## src/rtl/fft_pkg.sv

```systemverilog
// Shared types and helpers for the FFT output reorder path.
// Holds the complex sample type, the default component width and the
// index bit-reversal helper used to place bit-reversed arrivals.
package fft_pkg;

  localparam int FFT_NB_DEFAULT = 10;
  localparam int CPLX_NB        = FFT_NB_DEFAULT;

  typedef struct packed {
    logic signed [CPLX_NB-1:0] re;
    logic signed [CPLX_NB-1:0] im;
  } cplx_t;

  // Reverse the low nbits of idx; bits above nbits come back as zero.
  function automatic logic [31:0] bitrev(input logic [31:0] idx, input int unsigned nbits);
    logic [31:0] r;
    r = 32'd0;
    for (int unsigned i = 32'd0; i < 32'd32; i++) begin
      if (i < nbits) begin
        r[5'(nbits - 32'd1 - i)] = idx[5'(i)];
      end else begin
        r = r;
      end
    end
    return r;
  endfunction

endpackage

```

## src/rtl/fft_reorder_bank.sv

```systemverilog
// One frame bank of the ping-pong reorder memory: NS complex words with a
// write port, an asynchronous read port and a frame-full flag. Contents
// are not reset; only the full flag is.
module fft_reorder_bank
  import fft_pkg::*;
#(
  parameter int W  = 2 * FFT_NB_DEFAULT,
  parameter int NS = 8,
  parameter int AW = 3
) (
  input  logic          clk,
  input  logic          rst_n,
  input  logic          wr_en,
  input  logic [AW-1:0] wr_addr,
  input  logic [W-1:0]  wr_data,
  input  logic [AW-1:0] rd_addr,
  output logic [W-1:0]  rd_data,
  input  logic          set_full,
  input  logic          clr_full,
  output logic          full
);

  logic [W-1:0] mem_r [NS];

  // Store one complex word per accepted input; storage needs no reset.
  always_ff @(posedge clk) begin
    if (wr_en) begin
      mem_r[wr_addr] <= wr_data;
    end
  end

  assign rd_data = mem_r[rd_addr];

  // Frame-full flag: set when the last word lands, cleared when the reader releases it.
  always_ff @(posedge clk or negedge rst_n) begin
    if (!rst_n) begin
      full <= 1'b0;
    end else if (set_full) begin
      full <= 1'b1;
    end else if (clr_full) begin
      full <= 1'b0;
    end else begin
      full <= full;
    end
  end

endmodule

```

## src/rtl/fft_bitrev_reorder.sv

```systemverilog
// Bit-reversed to natural-order frame reorder buffer behind the radix-2 FFT.
// Two banks ping-pong: the writer fills one bank at bit-reversed addresses
// while the reader streams the other out in natural order through a
// registered output stage. in_ready depends on registers only.
// Optional build macro FFT_REORDER_FRAME_CHECK_EN adds in_last/frame_err
// framing checks on the input side.
module fft_bitrev_reorder
  import fft_pkg::*;
#(
  parameter int NB      = FFT_NB_DEFAULT,
  parameter int LOG2_NS = 3,
  parameter int NS      = 1 << LOG2_NS
) (
  input  logic               clk,
  input  logic               rst_n,
  input  logic               in_valid,
  output logic               in_ready,
  input  logic [NB-1:0]      in_re,
  input  logic [NB-1:0]      in_im,
`ifdef FFT_REORDER_FRAME_CHECK_EN
  input  logic               in_last,
  output logic               frame_err,
`endif
  output logic               out_valid,
  input  logic               out_ready,
  output logic [NB-1:0]      out_re,
  output logic [NB-1:0]      out_im,
  output logic [LOG2_NS-1:0] out_idx,
  output logic               out_last
);

  localparam logic [LOG2_NS-1:0] LAST_IDX = LOG2_NS'(NS - 1);

  logic                 wbank_r;
  logic                 rbank_r;
  logic [LOG2_NS-1:0]   wcnt_r;
  logic [LOG2_NS-1:0]   rcnt_r;

  logic [1:0]           full_s;
  logic [1:0]           wr_en_s;
  logic [1:0]           set_full_s;
  logic [1:0]           clr_full_s;
  logic [2*NB-1:0]      rd_data0_s;
  logic [2*NB-1:0]      rd_data1_s;
  logic [2*NB-1:0]      rd_sel_s;
  logic [LOG2_NS-1:0]   wr_addr_s;
  logic                 in_fire_s;
  logic                 commit_s;
  logic                 discard_s;
  logic                 load_s;
  logic                 release_s;
`ifdef FFT_REORDER_FRAME_CHECK_EN
  logic                 frame_err_s;
`endif

  assign in_ready = !full_s[wbank_r];

  // Write-side decode: transfer, bit-reversed address, frame commit or discard.
  always_comb begin
    in_fire_s = in_valid && !full_s[wbank_r];
    wr_addr_s = LOG2_NS'(bitrev(32'(wcnt_r), 32'(LOG2_NS)));
`ifdef FFT_REORDER_FRAME_CHECK_EN
    discard_s   = in_fire_s && in_last && (wcnt_r != LAST_IDX);
    commit_s    = in_fire_s && (wcnt_r == LAST_IDX);
    frame_err_s = discard_s || (in_fire_s && !in_last && (wcnt_r == LAST_IDX));
`else
    discard_s   = 1'b0;
    commit_s    = in_fire_s && (wcnt_r == LAST_IDX);
`endif
    wr_en_s    = {in_fire_s && wbank_r, in_fire_s && !wbank_r};
    set_full_s = {commit_s && wbank_r, commit_s && !wbank_r};
  end

  // Read-side decode: load the output stage when it is free and a full bank waits.
  always_comb begin
    load_s     = (!out_valid || out_ready) && full_s[rbank_r];
    release_s  = load_s && (rcnt_r == LAST_IDX);
    clr_full_s = {release_s && rbank_r, release_s && !rbank_r};
    rd_sel_s   = rbank_r ? rd_data1_s : rd_data0_s;
  end

  fft_reorder_bank #(.W(2*NB), .NS(NS), .AW(LOG2_NS)) u_bank0 (
    .clk      (clk),
    .rst_n    (rst_n),
    .wr_en    (wr_en_s[0]),
    .wr_addr  (wr_addr_s),
    .wr_data  ({in_re, in_im}),
    .rd_addr  (rcnt_r),
    .rd_data  (rd_data0_s),
    .set_full (set_full_s[0]),
    .clr_full (clr_full_s[0]),
    .full     (full_s[0])
  );

  fft_reorder_bank #(.W(2*NB), .NS(NS), .AW(LOG2_NS)) u_bank1 (
    .clk      (clk),
    .rst_n    (rst_n),
    .wr_en    (wr_en_s[1]),
    .wr_addr  (wr_addr_s),
    .wr_data  ({in_re, in_im}),
    .rd_addr  (rcnt_r),
    .rd_data  (rd_data1_s),
    .set_full (set_full_s[1]),
    .clr_full (clr_full_s[1]),
    .full     (full_s[1])
  );

  // Write counter and write-bank pointer; a discarded partial frame restarts at 0.
  always_ff @(posedge clk or negedge rst_n) begin
    if (!rst_n) begin
      wcnt_r  <= {LOG2_NS{1'b0}};
      wbank_r <= 1'b0;
    end else if (commit_s) begin
      wcnt_r  <= {LOG2_NS{1'b0}};
      wbank_r <= !wbank_r;
    end else if (discard_s) begin
      wcnt_r  <= {LOG2_NS{1'b0}};
      wbank_r <= wbank_r;
    end else if (in_fire_s) begin
      wcnt_r  <= wcnt_r + 1'b1;
      wbank_r <= wbank_r;
    end else begin
      wcnt_r  <= wcnt_r;
      wbank_r <= wbank_r;
    end
  end

  // Read counter and read-bank pointer; the counter wraps naturally after NS-1.
  always_ff @(posedge clk or negedge rst_n) begin
    if (!rst_n) begin
      rcnt_r  <= {LOG2_NS{1'b0}};
      rbank_r <= 1'b0;
    end else if (load_s) begin
      rcnt_r  <= rcnt_r + 1'b1;
      rbank_r <= release_s ? !rbank_r : rbank_r;
    end else begin
      rcnt_r  <= rcnt_r;
      rbank_r <= rbank_r;
    end
  end

  // Registered output stage; holds every field while stalled by out_ready.
  always_ff @(posedge clk or negedge rst_n) begin
    if (!rst_n) begin
      out_valid <= 1'b0;
      out_re    <= {NB{1'b0}};
      out_im    <= {NB{1'b0}};
      out_idx   <= {LOG2_NS{1'b0}};
      out_last  <= 1'b0;
    end else if (load_s) begin
      out_valid <= 1'b1;
      out_re    <= rd_sel_s[2*NB-1:NB];
      out_im    <= rd_sel_s[NB-1:0];
      out_idx   <= rcnt_r;
      out_last  <= (rcnt_r == LAST_IDX);
    end else if (out_ready) begin
      out_valid <= 1'b0;
    end else begin
      out_valid <= out_valid;
    end
  end

`ifdef FFT_REORDER_FRAME_CHECK_EN
  // One-cycle framing error pulse.
  always_ff @(posedge clk or negedge rst_n) begin
    if (!rst_n) begin
      frame_err <= 1'b0;
    end else begin
      frame_err <= frame_err_s;
    end
  end
`endif

endmodule
```

## config.mk

```make
export PLATFORM = asap7
export DESIGN_NAME = fft_bitrev_reorder
export DESIGN_NICKNAME = d
export VERILOG_FILES = /design/src/rtl/fft_pkg.sv /design/src/rtl/fft_reorder_bank.sv /design/src/rtl/fft_bitrev_reorder.sv
export SDC_FILE = /design/constraint.sdc
export NUM_CORES = 1
export LEC_CHECK = 0
export BUFFER_PORTS_ARGS = -buffer_cell BUFx2_ASAP7_75t_R
export CAP_MARGIN = 30
export CORE_UTILIZATION = 54
export CORNER = WC
export DETAILED_ROUTE_END_ITERATION = 7
export GPL_TIMING_DRIVEN = 0
export PLACE_DENSITY = 0.85
export SLEW_MARGIN = 20
export SYNTH_ARGS = -nofsm -noshare
export SYNTH_HDL_FRONTEND = slang
export SYNTH_HIERARCHICAL = 1
export SYNTH_MINIMUM_KEEP_SIZE = 0
export SYNTH_SLANG_ARGS = --single-unit
```

## constraint.sdc

```tcl
# times in ps, capacitances in fF
create_clock -name clk -period 600 [get_ports clk]
set_input_delay 60 -clock clk [delete_from_list [all_inputs] [get_ports clk]]
set_output_delay 60 -clock clk [all_outputs]
set_load 2 [all_outputs]
```

==> key figures, run 1 <==
Cells and area
  • Final Net Count: 2019
  • Synth-to-layout area growth: 9.32%
  • Share of layout cells above drive strength 1: 0.259
  • N_diodes: 0
  • Fin cells: 2175

STA
  • Tcrit/Tclk final: 0.932
  • Fmax: 1.79 GHz
  • # setup viols final: 0
  • Setup TNS: 0 ps
  • Clock Skew: 12.8 ps
  • Max-slew violations: 0
  • Min Tclk post-route: 559 ps
  • Least-Margin Pin Slew: 155 ps
  • Fin. Hold Viols: 0
  • Worst setup margin: 40.8 ps
  • RSZ-0062 raised after global routing: no
  • Slew HR: 0.517

Placement
  • DP Wirelength: 3560 um
  • Pre-CTS setup slack: 60.7 ps
  • GP Congestion: 0.631
  • IO Port Bufs: 49
  • Dpl cells: 2075

CTS
  • Clk buf depth: 3
  • CTS tree: done
  • Hold_buf cts: 23
  • Clock latency on the worst-skew pair: 151 ps
  • Post-cts sizing count: 0
  • Post-CTS Setup Repair Bufs: 0
  • Clk slew on worst S/H paths: 23 ps
  • Clock Sinks: 355
  • H-Tree Depth: 2
  • Root buf cell: BUFx4
  • CTS Buf Count: 43

Route
  • Wire length on M2: 2000 um
  • Iter 0 DRT Violations: 466
  • Detail Route M4 WL: 522 um
  • Vias after detailed routing: 16.3k
  • Via density: 7.49
  • Post-route ant nets: 0
  • DRC viols: 0
  • Drt pass-1 iters: 4
  • WL per Instance: 2.36 um
  • Routed wl M3: 2470 um
  • Final wirelength: 5120 um

Pwr
  • Flop pwr share: 0.415
  • Combinational share of power: 0.448
  • Switching share of power: 0.330
  • Net Sw Power: 1040 uW
  • Power Density: 12200 nW/um^2
  • Leak pwr: 2.77 uW
  • Clk pwr share: 0.137
  • Maximum VDD drop: 4.48 mV
  • P_int: 2100 uW

Global route
  • Largest net degree at the start of global routing: 36
  • Vias in the first global route: 14.8k
  • First-pass GRT wire length: 7780 um
  • GR Util All Layers: 0.116
  • Total congestion overflow: 0

Synth
  • Main synth FF type: DFFHQNx1
  • Area share of the largest cell type after synthesis: 0.398
  • Most frequent cells after synthesis: 347 x AO21x1, 320 x DFFHQNx1, 309 x NOR2x1, 208 x INVx1, 181 x NAND2x1
  • Post-synth cell types: 24
  • Sequential share of the synthesized area: 0.454
  • Leading area contributor after synthesis: DFFHQNx1
  • Flop and latch count out of synthesis: 355
  • Synth Cell Area: 235 sq um
  • Synthesized instance count: 1842
  • Top area cells in the synthesized netlist: DFFHQNx1 40%, AO21x1 13%, NOR2x1 12%
  • Syn. warnings: 34
  • Post-synth ARST share: 0.0986
  • Syn Area/Cell: 0.127 sq um
  • Top-count cell post-synth: AO21x1

Flow run
  • Max-cap violations: 0

Critical path
  • CP top delay family: buffers and inverters
  • Crit path buffers/inverters: 3
  • CP max-delay cell: DFFASRHQNx1
  • Crit start category: register
  • Critical Path Max Stage Delay: 109 ps
  • Setup CP Type: reg -> reg
  • Critical Path Sink Type: register
  • CP arrival: 698 ps
  • CP Cell Sequence: INVx1, BUFx6f, BUFx3, NAND2x1, OA211x2, OR4x1, AND2x2, AO21x1, OA21x2
  • Crit-path max FO: 10
  • Critical Path RT: 738 ps

Worst hold path
  • Worst min path class: in -> reg

Die
  • Width of the die: 22.8 um
  • Core Box Area: 427 sq um
  • Die area: 522 sq um
  • IO Pins: 50
  • Initial Utilization: 0.550
  • Rows: 76
  • Die Span Y: 22.8 um

Status
  • Status: finished, final reports clean
-- cell families (layout without fill, tap and decap cells) --
kind of cell / count (synthesis) / in the layout / synth area share
AO/OA/AOI/OAI: 554 / 554 / 0.230
other: 3 / 35 / 0.000560
AND/OR/NAND/NOR: 585 / 585 / 0.222
XOR/XNOR: 6 / 6 / 0.00410
buffers and inverters: 339 / 488 / 0.0894
flip-flops: 355 / 355 / 0.454
-- flip-flops by register name, summed over array words and instances, names as in the netlist --
register,flops
u_bank1/mem_r,160
out_re,10
u_bank0/mem_r,160
out_im,10
u_bank1/full,1
out_valid,1
out_last,1
wcnt_r,3
rbank_r,1
u_bank0/full,1
out_idx,3
rcnt_r,3
wbank_r,1
-- per-stage QoR --
step           instance area, sq um  total power (uW)  hold slack (ps)  utilization
6_report                        256              3130             17.2        0.601
5_1_grt                         256              3230             4.11        0.601
4_1_cts                         256              3120             8.92        0.600
3_5_place_dp                    244              2690             97.5        0.572
3_3_place_gp                    244              2670             98.0        0.572
2_1_floorplan                   236              2480             31.8            -
-- cell type report --
class | count | area [sq um]
Fill cell | 2074 | 170
Multi-Input combinational cell | 1145 | 107
Sequential cell | 355 | 107
Buffer | 129 | 11.8
Clock buffer | 70 | 10.1
Inverter | 210 | 9.21
Timing Repair Buffer | 76 | 5.74
Tap cell | 152 | 4.43
Tie cell | 35 | 1.53
Clock inverter | 3 | 0.219
-- power by group through the flow --
stage	sequential, uW	combinational (uW)	clock, uW
global route	1320	1460	450
CTS	1300	1390	431
floorplan	1290	1190	0
global placement	1310	1360	0
detailed placement	1320	1380	0
finish	1300	1400	430
-- path summary, 6_finish.rpt --
| path | start | end | slack, ps | cells past startpoint |
|---|---|---|---|---|
| setup / recovery | rcnt_r[1]$_DFFE_PN0P_ | out_re[5]$_DFFE_PN0P_ | 41 | 9 |
| hold / removal | in_im[0] | u_bank0/mem_r[0][0]$_DFFE_PP_ | 17 | 3 |
| setup reg to reg | rcnt_r[1]$_DFFE_PN0P_ | out_re[5]$_DFFE_PN0P_ | 41 | 9 |
| hold reg to reg | u_bank1/mem_r[6][5]$_DFFE_PP_ | u_bank1/mem_r[6][5]$_DFFE_PP_ | 98 | 2 |
| max in group asynchronous | rst_n | wbank_r$_DFFE_PN0P_ | 441 | 8 |
| min in group asynchronous | rst_n | out_idx[0]$_DFFE_PN0P_ | 24 | 6 |
-- worst reg2reg max path, stage by stage (launching register included) --
cell and delay [ps]:
DFFASRHQNx1 109, INVx1 66, BUFx6f 55, BUFx3 52, NAND2x1 26, OA211x2 62
OR4x1 65, AND2x2 37, AO21x1 39, OA21x2 39
-- cell usage in the layout, fill, tap and decap left out --
cell	instances
AND2x2	28
AND3x1	10
AND4x1	11
AND4x2	1
AO21x1	347
AOI21x1	2
BUFx10	2
BUFx12f	6
BUFx2	148
BUFx3	58
BUFx4	6
BUFx4f	6
BUFx6f	6
BUFx8	43
DFFASRHQNx1	35
DFFHQNx1	320
INVx1	208
INVx2	2
INVx3	3
NAND2x1	181
NAND2x2	1
NOR2x1	309
OA211x2	161
OA21x2	44
OR2x2	2
OR3x1	1
OR4x1	41
TIEHIx1	35
XNOR2x2	6
-- per-layer routing --
layer	GRT usage	share of wire
M7	0	0
M6	0	0
M5	0.0230	0.025
M4	0.0276	0.10
M3	0.231	0.48
M2	0.282	0.39
Note: power is estimated with default switching activity, not from simulation.
==> run 2, diff against run 1 <==
--- a/config.mk
+++ b/config.mk
@@ -5,6 +5,7 @@
 export SDC_FILE = /design/constraint.sdc
 export NUM_CORES = 1
 export LEC_CHECK = 0
+export ABC_AREA = 1
 export BUFFER_PORTS_ARGS = -buffer_cell BUFx2_ASAP7_75t_R
 export CAP_MARGIN = 30
 export CORE_UTILIZATION = 54
==> run 2 against run 1 <==
Power grew 5.0%. Worst hold slack lost 5.4 ps. Largest cell class unchanged. First-iteration DRC count shrank 25%. Register-to-register slack gained 22 ps. Synthesized cell count grew 1.8%. Routed wire length grew 3.1%. Clock skew grew 0.59 ps.
==> key figures, run 2 <==
STA
  • Clock Skew: 13.4 ps
  • # setup viols final: 0
  • Slew HR: 0.462
  • Max-slew violations: 0
  • Min Tclk post-route: 538 ps
  • Fmax: 1.86 GHz
  • RSZ-0062 raised after global routing: no
  • Worst hold slack: 11.8 ps
  • Least-Margin Pin Slew: 172 ps
  • Setup TNS: 0 ps
  • Tcrit/Tclk final: 0.896
  • Fin. Hold Viols: 0

Flow run
  • Max-cap violations: 0

Cells and area
  • Most frequent cells in the layout: 320 x DFFHQNx1, 265 x AOI21x1, 263 x NAND2x1, 175 x NOR2x1, 160 x OA21x2
  • Synth-to-layout area growth: 7.46%
  • Commonest non-fill, non-tap cell in the layout: DFFHQNx1
  • Final Net Count: 2011
  • Core Util, Final: 0.585
  • Fill count: 2251
  • Fin area: 274 sq um
  • Top flop regs: u_bank0/mem_r: 160 flops, u_bank1/mem_r: 160 flops
  • N_diodes: 0
  • Share of layout cells above drive strength 1: 0.259

CTS
  • Clock latency on the worst-skew pair: 130 ps
  • H-Tree Depth: 1
  • CTS tree: done
  • Clk buf depth: 3
  • CTS Buf Count: 20
  • Root buf cell: BUFx8
  • Clock Sinks: 355
  • Clk slew on worst S/H paths: 25 ps

Global route
  • Vias in the first global route: 14.8k
  • Largest net degree at the start of global routing: 36
  • Total congestion overflow: 0
  • GR Util All Layers: 0.112
  • First-pass GRT wire length: 8040 um

Critical path
  • Critical Path Sink Type: register
  • CP Cell Sequence: INVx1, BUFx3, INVx1, BUFx3, NAND2x1, AOI21x1, AOI22x1, AND2x2, AOI21x1, OAI21x1
  • CP max-delay cell: DFFASRHQNx1
  • Crit path buffers/inverters: 4
  • Crit start category: register
  • Critical Path Max Stage Delay: 117 ps
  • Crit-path max FO: 10
  • Setup CP Type: reg -> reg
  • Critical Path RT: 692 ps
  • CP top delay family: buffers and inverters
  • CP arrival: 629 ps

Route
  • Final wirelength: 5280 um
  • Post-route ant nets: 0
  • Detail Route M4 WL: 401 um
  • Iter 0 DRT Violations: 348
  • Vias after detailed routing: 16.2k
  • Routed wl M3: 2690 um
  • Wire length on M2: 2120 um
  • WL per Instance: 2.45 um
  • Drt pass-1 iters: 4
  • DRC viols: 0
  • Via density: 7.51

Die
  • Rows: 80
  • Die Span Y: 23.7 um
  • Initial Utilization: 0.545
  • Die area: 562 sq um
  • Core Box Area: 468 sq um
  • Width of the die: 23.7 um
  • IO Pins: 50

Synth
  • Most frequent cells after synthesis: 320 x DFFHQNx1, 265 x AOI21x1, 263 x NAND2x1, 175 x NOR2x1, 160 x OA21x2
  • Post-synth cell types: 27
  • Top area cells in the synthesized netlist: DFFHQNx1 37%, AOI21x1 12%, NAND2x1 9.0%
  • Area share of the largest cell type after synthesis: 0.366
  • Synth Cell Area: 255 sq um
  • Top-count cell post-synth: DFFHQNx1
  • Sequential share of the synthesized area: 0.418
  • Main synth FF type: DFFHQNx1
  • Syn. warnings: 34
  • Flop and latch count out of synthesis: 355
  • Post-synth ARST share: 0.0986
  • Syn Area/Cell: 0.136 sq um
  • Synthesized instance count: 1876
  • Leading area contributor after synthesis: DFFHQNx1

Pwr
  • Power Density: 12000 nW/um^2
  • Leak pwr: 2.94 uW
  • Maximum VDD drop: 6.81 mV
  • Pwr Total: 3290 uW

Placement
  • GP Congestion: 0.614
  • Post-DP Area: 264 sq um
  • IO Port Bufs: 49
  • DP Wirelength: 3760 um

Status
  • Status: finished, final reports clean

Worst hold path
  • Worst min path class: in -> reg
## run 2: cell count changes after synthesis, moves of 107 or more
cell and change:
AO21x1 -238, OAI21x1 +107, OA211x2 -161, OA21x2 +116, AOI21x1 +263, NOR2x1 -134
## run 2: stage by stage
stage	setup slack, ps	cells
after floorplan	171	1908
after global placement	85.6	2117
after detailed placement	82.5	2117
after CTS	73.3	2154
after global routing	55.8	2160
final	62.4	2160
## run 2: cells by family (layout without fill, tap and decap cells)
family	after synthesis	after routing	synth area share
other	3	35	0.000515
AND/OR/NAND/NOR	501	501	0.181
buffers and inverters	278	370	0.0814
XOR/XNOR	4	4	0.00252
AO/OA/AOI/OAI	735	735	0.316
flip-flops	355	355	0.418
## run 2: layout make-up
cell class / count / area, sq um / area share
clock buffers: 30 / 7.71 / 0.0282
inverters: 140 / 6.39 / 0.0233
repair buffers: 57 / 4.37 / 0.0160
plain buffers: 138 / 14.3 / 0.0524
well taps: 160 / 4.67 / 0.0170
clock inverters: 5 / 0.860 / 0.00314
flip-flops and latches: 355 / 107 / 0.389
multi-input cells: 1240 / 127 / 0.465
tie cells: 35 / 1.53 / 0.00559
## run 2: worst paths after layout
| path | startpoint | end | slack, ps | cells after the start |
|---|---|---|---|---|
| max in group asynchronous | rst_n | out_re[9]$_DFFE_PN0P_ | 524 | 4 |
| setup reg to reg | rcnt_r[1]$_DFFE_PN0P_ | out_im[3]$_DFFE_PN0P_ | 62 | 10 |
| hold reg to reg | out_idx[2]$_DFFE_PN0P_ | out_idx[2]$_DFFE_PN0P_ | 83 | 1 |
| setup / recovery | rcnt_r[1]$_DFFE_PN0P_ | out_im[3]$_DFFE_PN0P_ | 62 | 10 |
| min in group asynchronous | rst_n | out_re[7]$_DFFE_PN0P_ | 20 | 4 |
| hold / removal | in_re[8] | u_bank1/mem_r[6][18]$_DFFE_PP_ | 12 | 2 |
## run 2: repair_timing
action	in CTS	in global routing
setup buffers	0	0
hold endpoints to repair	36	35
hold buffers	2	2
gates resized for setup	0	0
## run 2: per-layer routing
| layer | share of wire | track usage |
|---|---|---|
| M2 | 0.40 | 0.275 |
| M3 | 0.51 | 0.236 |
| M4 | 0.076 | 0.0181 |
| M5 | 0.014 | 0.0143 |
| M6 | 0 | 0 |
| M7 | 0 | 0 |
## run 2: report_power, final
group          internal [uW]  switching [uW]  total (uW)
combinational            732             893        1630
sequential              1050             213        1260
clock                    213             188         401
==> run 3, diff against run 2 <==
--- a/config.mk
+++ b/config.mk
@@ -16,6 +16,4 @@
 export SLEW_MARGIN = 20
 export SYNTH_ARGS = -nofsm -noshare
 export SYNTH_HDL_FRONTEND = slang
-export SYNTH_HIERARCHICAL = 1
-export SYNTH_MINIMUM_KEEP_SIZE = 0
 export SYNTH_SLANG_ARGS = --single-unit
==> run 3 against run 2 <==
Largest power group unchanged. Clock power increased by 7.7%. Sequential share of layout area increased by 0.48 points. Combinational power decreased by 13%.
==> key figures, run 3 <==
Synth
  • Sequential share of the synthesized area: 0.429
  • Flop and latch count out of synthesis: 355
  • Main synth FF type: DFFHQNx1
  • Synth Cell Area: 249 sq um
  • Syn. warnings: 1
  • Leading area contributor after synthesis: DFFHQNx1
  • Most frequent cells after synthesis: 320 x DFFHQNx1, 261 x INVx1, 250 x NOR2x1, 225 x AO21x1, 211 x AOI21x1
  • Top area cells in the synthesized netlist: DFFHQNx1 38%, AOI21x1 9.9%, NOR2x1 8.8%
  • Top-count cell post-synth: DFFHQNx1
  • Area share of the largest cell type after synthesis: 0.375
  • Syn Area/Cell: 0.129 sq um
  • Post-synth ARST share: 0.0986
  • Synthesized instance count: 1931
  • Post-synth cell types: 28

Placement
  • GP Congestion: 0.622
  • IO Port Bufs: 49
  • Pre-CTS setup slack: 149 ps
  • DP Wirelength: 4230 um

Route
  • Iter 0 DRT Violations: 237
  • DRC viols: 0
  • Via density: 7.42
  • Final wirelength: 5480 um
  • WL per Instance: 2.44 um
  • Vias after detailed routing: 16.7k
  • Drt pass-1 iters: 4
  • Post-route ant nets: 0

Global route
  • First-pass GRT wire length: 8380 um
  • Vias in the first global route: 15.2k
  • GR Util All Layers: 0.119
  • Largest net degree at the start of global routing: 26
  • Total congestion overflow: 0

Critical path
  • Setup CP Type: reg -> reg
  • Crit Reg-Reg Startpoint: rcnt_r[0]$_DFFE_PN0P_
  • Critical Path Max Stage Delay: 95 ps
  • CP Cell Sequence: BUFx3, NOR2x1, BUFx3, BUFx3, AOI21x1, NAND3x1, AOI21x1, AOI21x1
  • CP arrival: 561 ps
  • Crit-path max FO: 10
  • Critical Path Sink Type: register
  • Critical Path RT: 696 ps
  • RR Endpoint: out_re[7]$_DFFE_PN0P_
  • CP max-delay cell: DFFASRHQNx1
  • R2r worst-path depth: 8
  • Crit start category: register
  • Setup slack, reg-to-reg: 134 ps

Die
  • Initial Utilization: 0.545
  • Die area: 550 sq um
  • Rows: 79
  • Die Span Y: 23.5 um
  • Core Box Area: 456 sq um
  • IO Pins: 50
  • Width of the die: 23.5 um

Cells and area
  • Share of layout cells above drive strength 1: 0.189
  • Fill count: 2132
  • N_diodes: 0
  • Final Net Count: 2097
  • Core Util, Final: 0.593
  • Commonest non-fill, non-tap cell in the layout: DFFHQNx1
  • Synth-to-layout area growth: 8.72%
  • Top flop regs: u_bank0.mem_r: 160 flops, u_bank1.mem_r: 160 flops
  • Most frequent cells in the layout: 320 x DFFHQNx1, 261 x INVx1, 250 x NOR2x1, 225 x AO21x1, 211 x AOI21x1

STA
  • RSZ-0062 raised after global routing: no
  • Max-slew violations: 0
  • Tcrit/Tclk final: 0.776
  • Setup TNS: 0 ps
  • Clock Skew: 13.2 ps
  • Fmax: 2.15 GHz
  • # setup viols final: 0
  • Worst hold slack: 6.65 ps
  • Least-Margin Pin Slew: 212 ps
  • Worst setup margin: 134 ps
  • Fin. Hold Viols: 0
  • Slew HR: 0.338
  • Min Tclk post-route: 466 ps

Status
  • Status: finished, final reports clean

CTS
  • Clk slew on worst S/H paths: 25 ps
  • Clock latency on the worst-skew pair: 130 ps
  • H-Tree Depth: 1
  • CTS tree: done
  • CTS Buf Count: 20
  • Clk buf depth: 3
  • Post-cts sizing count: 0
  • Clock Sinks: 355
  • Root buf cell: BUFx8

Flow run
  • Max-cap violations: 0

Pwr
  • Leak pwr: 2.93 uW
  • Maximum VDD drop: 3.89 mV
  • Power Density: 11200 nW/um^2

Worst hold path
  • Worst min path class: in -> async
## run 3: cell type report
class / instances / area [sq um] / area share
tap: 158 / 4.61 / 0.0170
clock buffer: 31 / 8.62 / 0.0319
sequential: 355 / 107 / 0.394
buffer: 147 / 11.8 / 0.0435
tie: 35 / 1.53 / 0.00566
multi-input combinational: 1163 / 119 / 0.439
clock inverter: 5 / 0.437 / 0.00162
inverter: 265 / 11.6 / 0.0431
timing repair buffer: 86 / 6.53 / 0.0242
## run 3: power by group
part / total [uW] / leakage (uW) / switching (uW) / internal [uW]
sequential: 1190 / 1.10 / 159 / 1030
combinational: 1410 / 1.64 / 824 / 587
clock: 432 / 0.192 / 191 / 241
total: 3030 / 2.93 / 1170 / 1860
## run 3: cells by family after synthesis
family                 Yosys count  share of synthesized area
buffers and inverters          412                     0.0942
other                            1                   0.000176
flip-flops                     355                      0.429
AND/OR/NAND/NOR                464                      0.173
AO/OA/AOI/OAI                  694                      0.300
XOR/XNOR                         5                    0.00322
## run 3: stage by stage
stage	instance area [sq um]	std cells	power, uW
after floorplan	250	1965	2380
after global placement	258	2172	2580
after detailed placement	259	2174	2600
after CTS	270	2244	3020
after global routing	270	2245	3130
final	270	2245	3030
## run 3: per-layer routing
metal / GRT usage / up-vias / wire, um
M1: - / 6426 / -
M2: 0.272 / 9031 / 1810
M3: 0.259 / 1090 / 2810
M4: 0.0274 / 113 / 730
M5: 0.0202 / 2 / 125
M6: 0 / 0 / 4
M7: 0 / - / 0
## run 3: timing repair
action | 4_1_cts | 5_1_grt
setup buffers | 0 | 0
hold endpoints to repair | 41 | 1
hold buffers | 34 | 1
## run 3: how the worst max path moves through the flow
stage,endpoint,from
2_1_floorplan,u_bank1.mem_r[7][0]$_DFFE_PP_,wbank_r$_DFFE_PN0P_
3_3_place_gp,out_re[7]$_DFFE_PN0P_,rcnt_r[0]$_DFFE_PN0P_
3_5_place_dp,out_im[9]$_DFFE_PN0P_,rcnt_r[0]$_DFFE_PN0P_
4_1_cts,in_ready,wbank_r$_DFFE_PN0P_
5_1_grt,in_ready,wbank_r$_DFFE_PN0P_
6_report,out_re[7]$_DFFE_PN0P_,rcnt_r[0]$_DFFE_PN0P_
## run 3: critical path: cells and delay by family (launching register included)
family	cells	cell delay (ps)
and+or+nand+nor	2	77
AOI/OAI and AO/OA	3	73
buffers and inverters	3	180
DFF	1	95
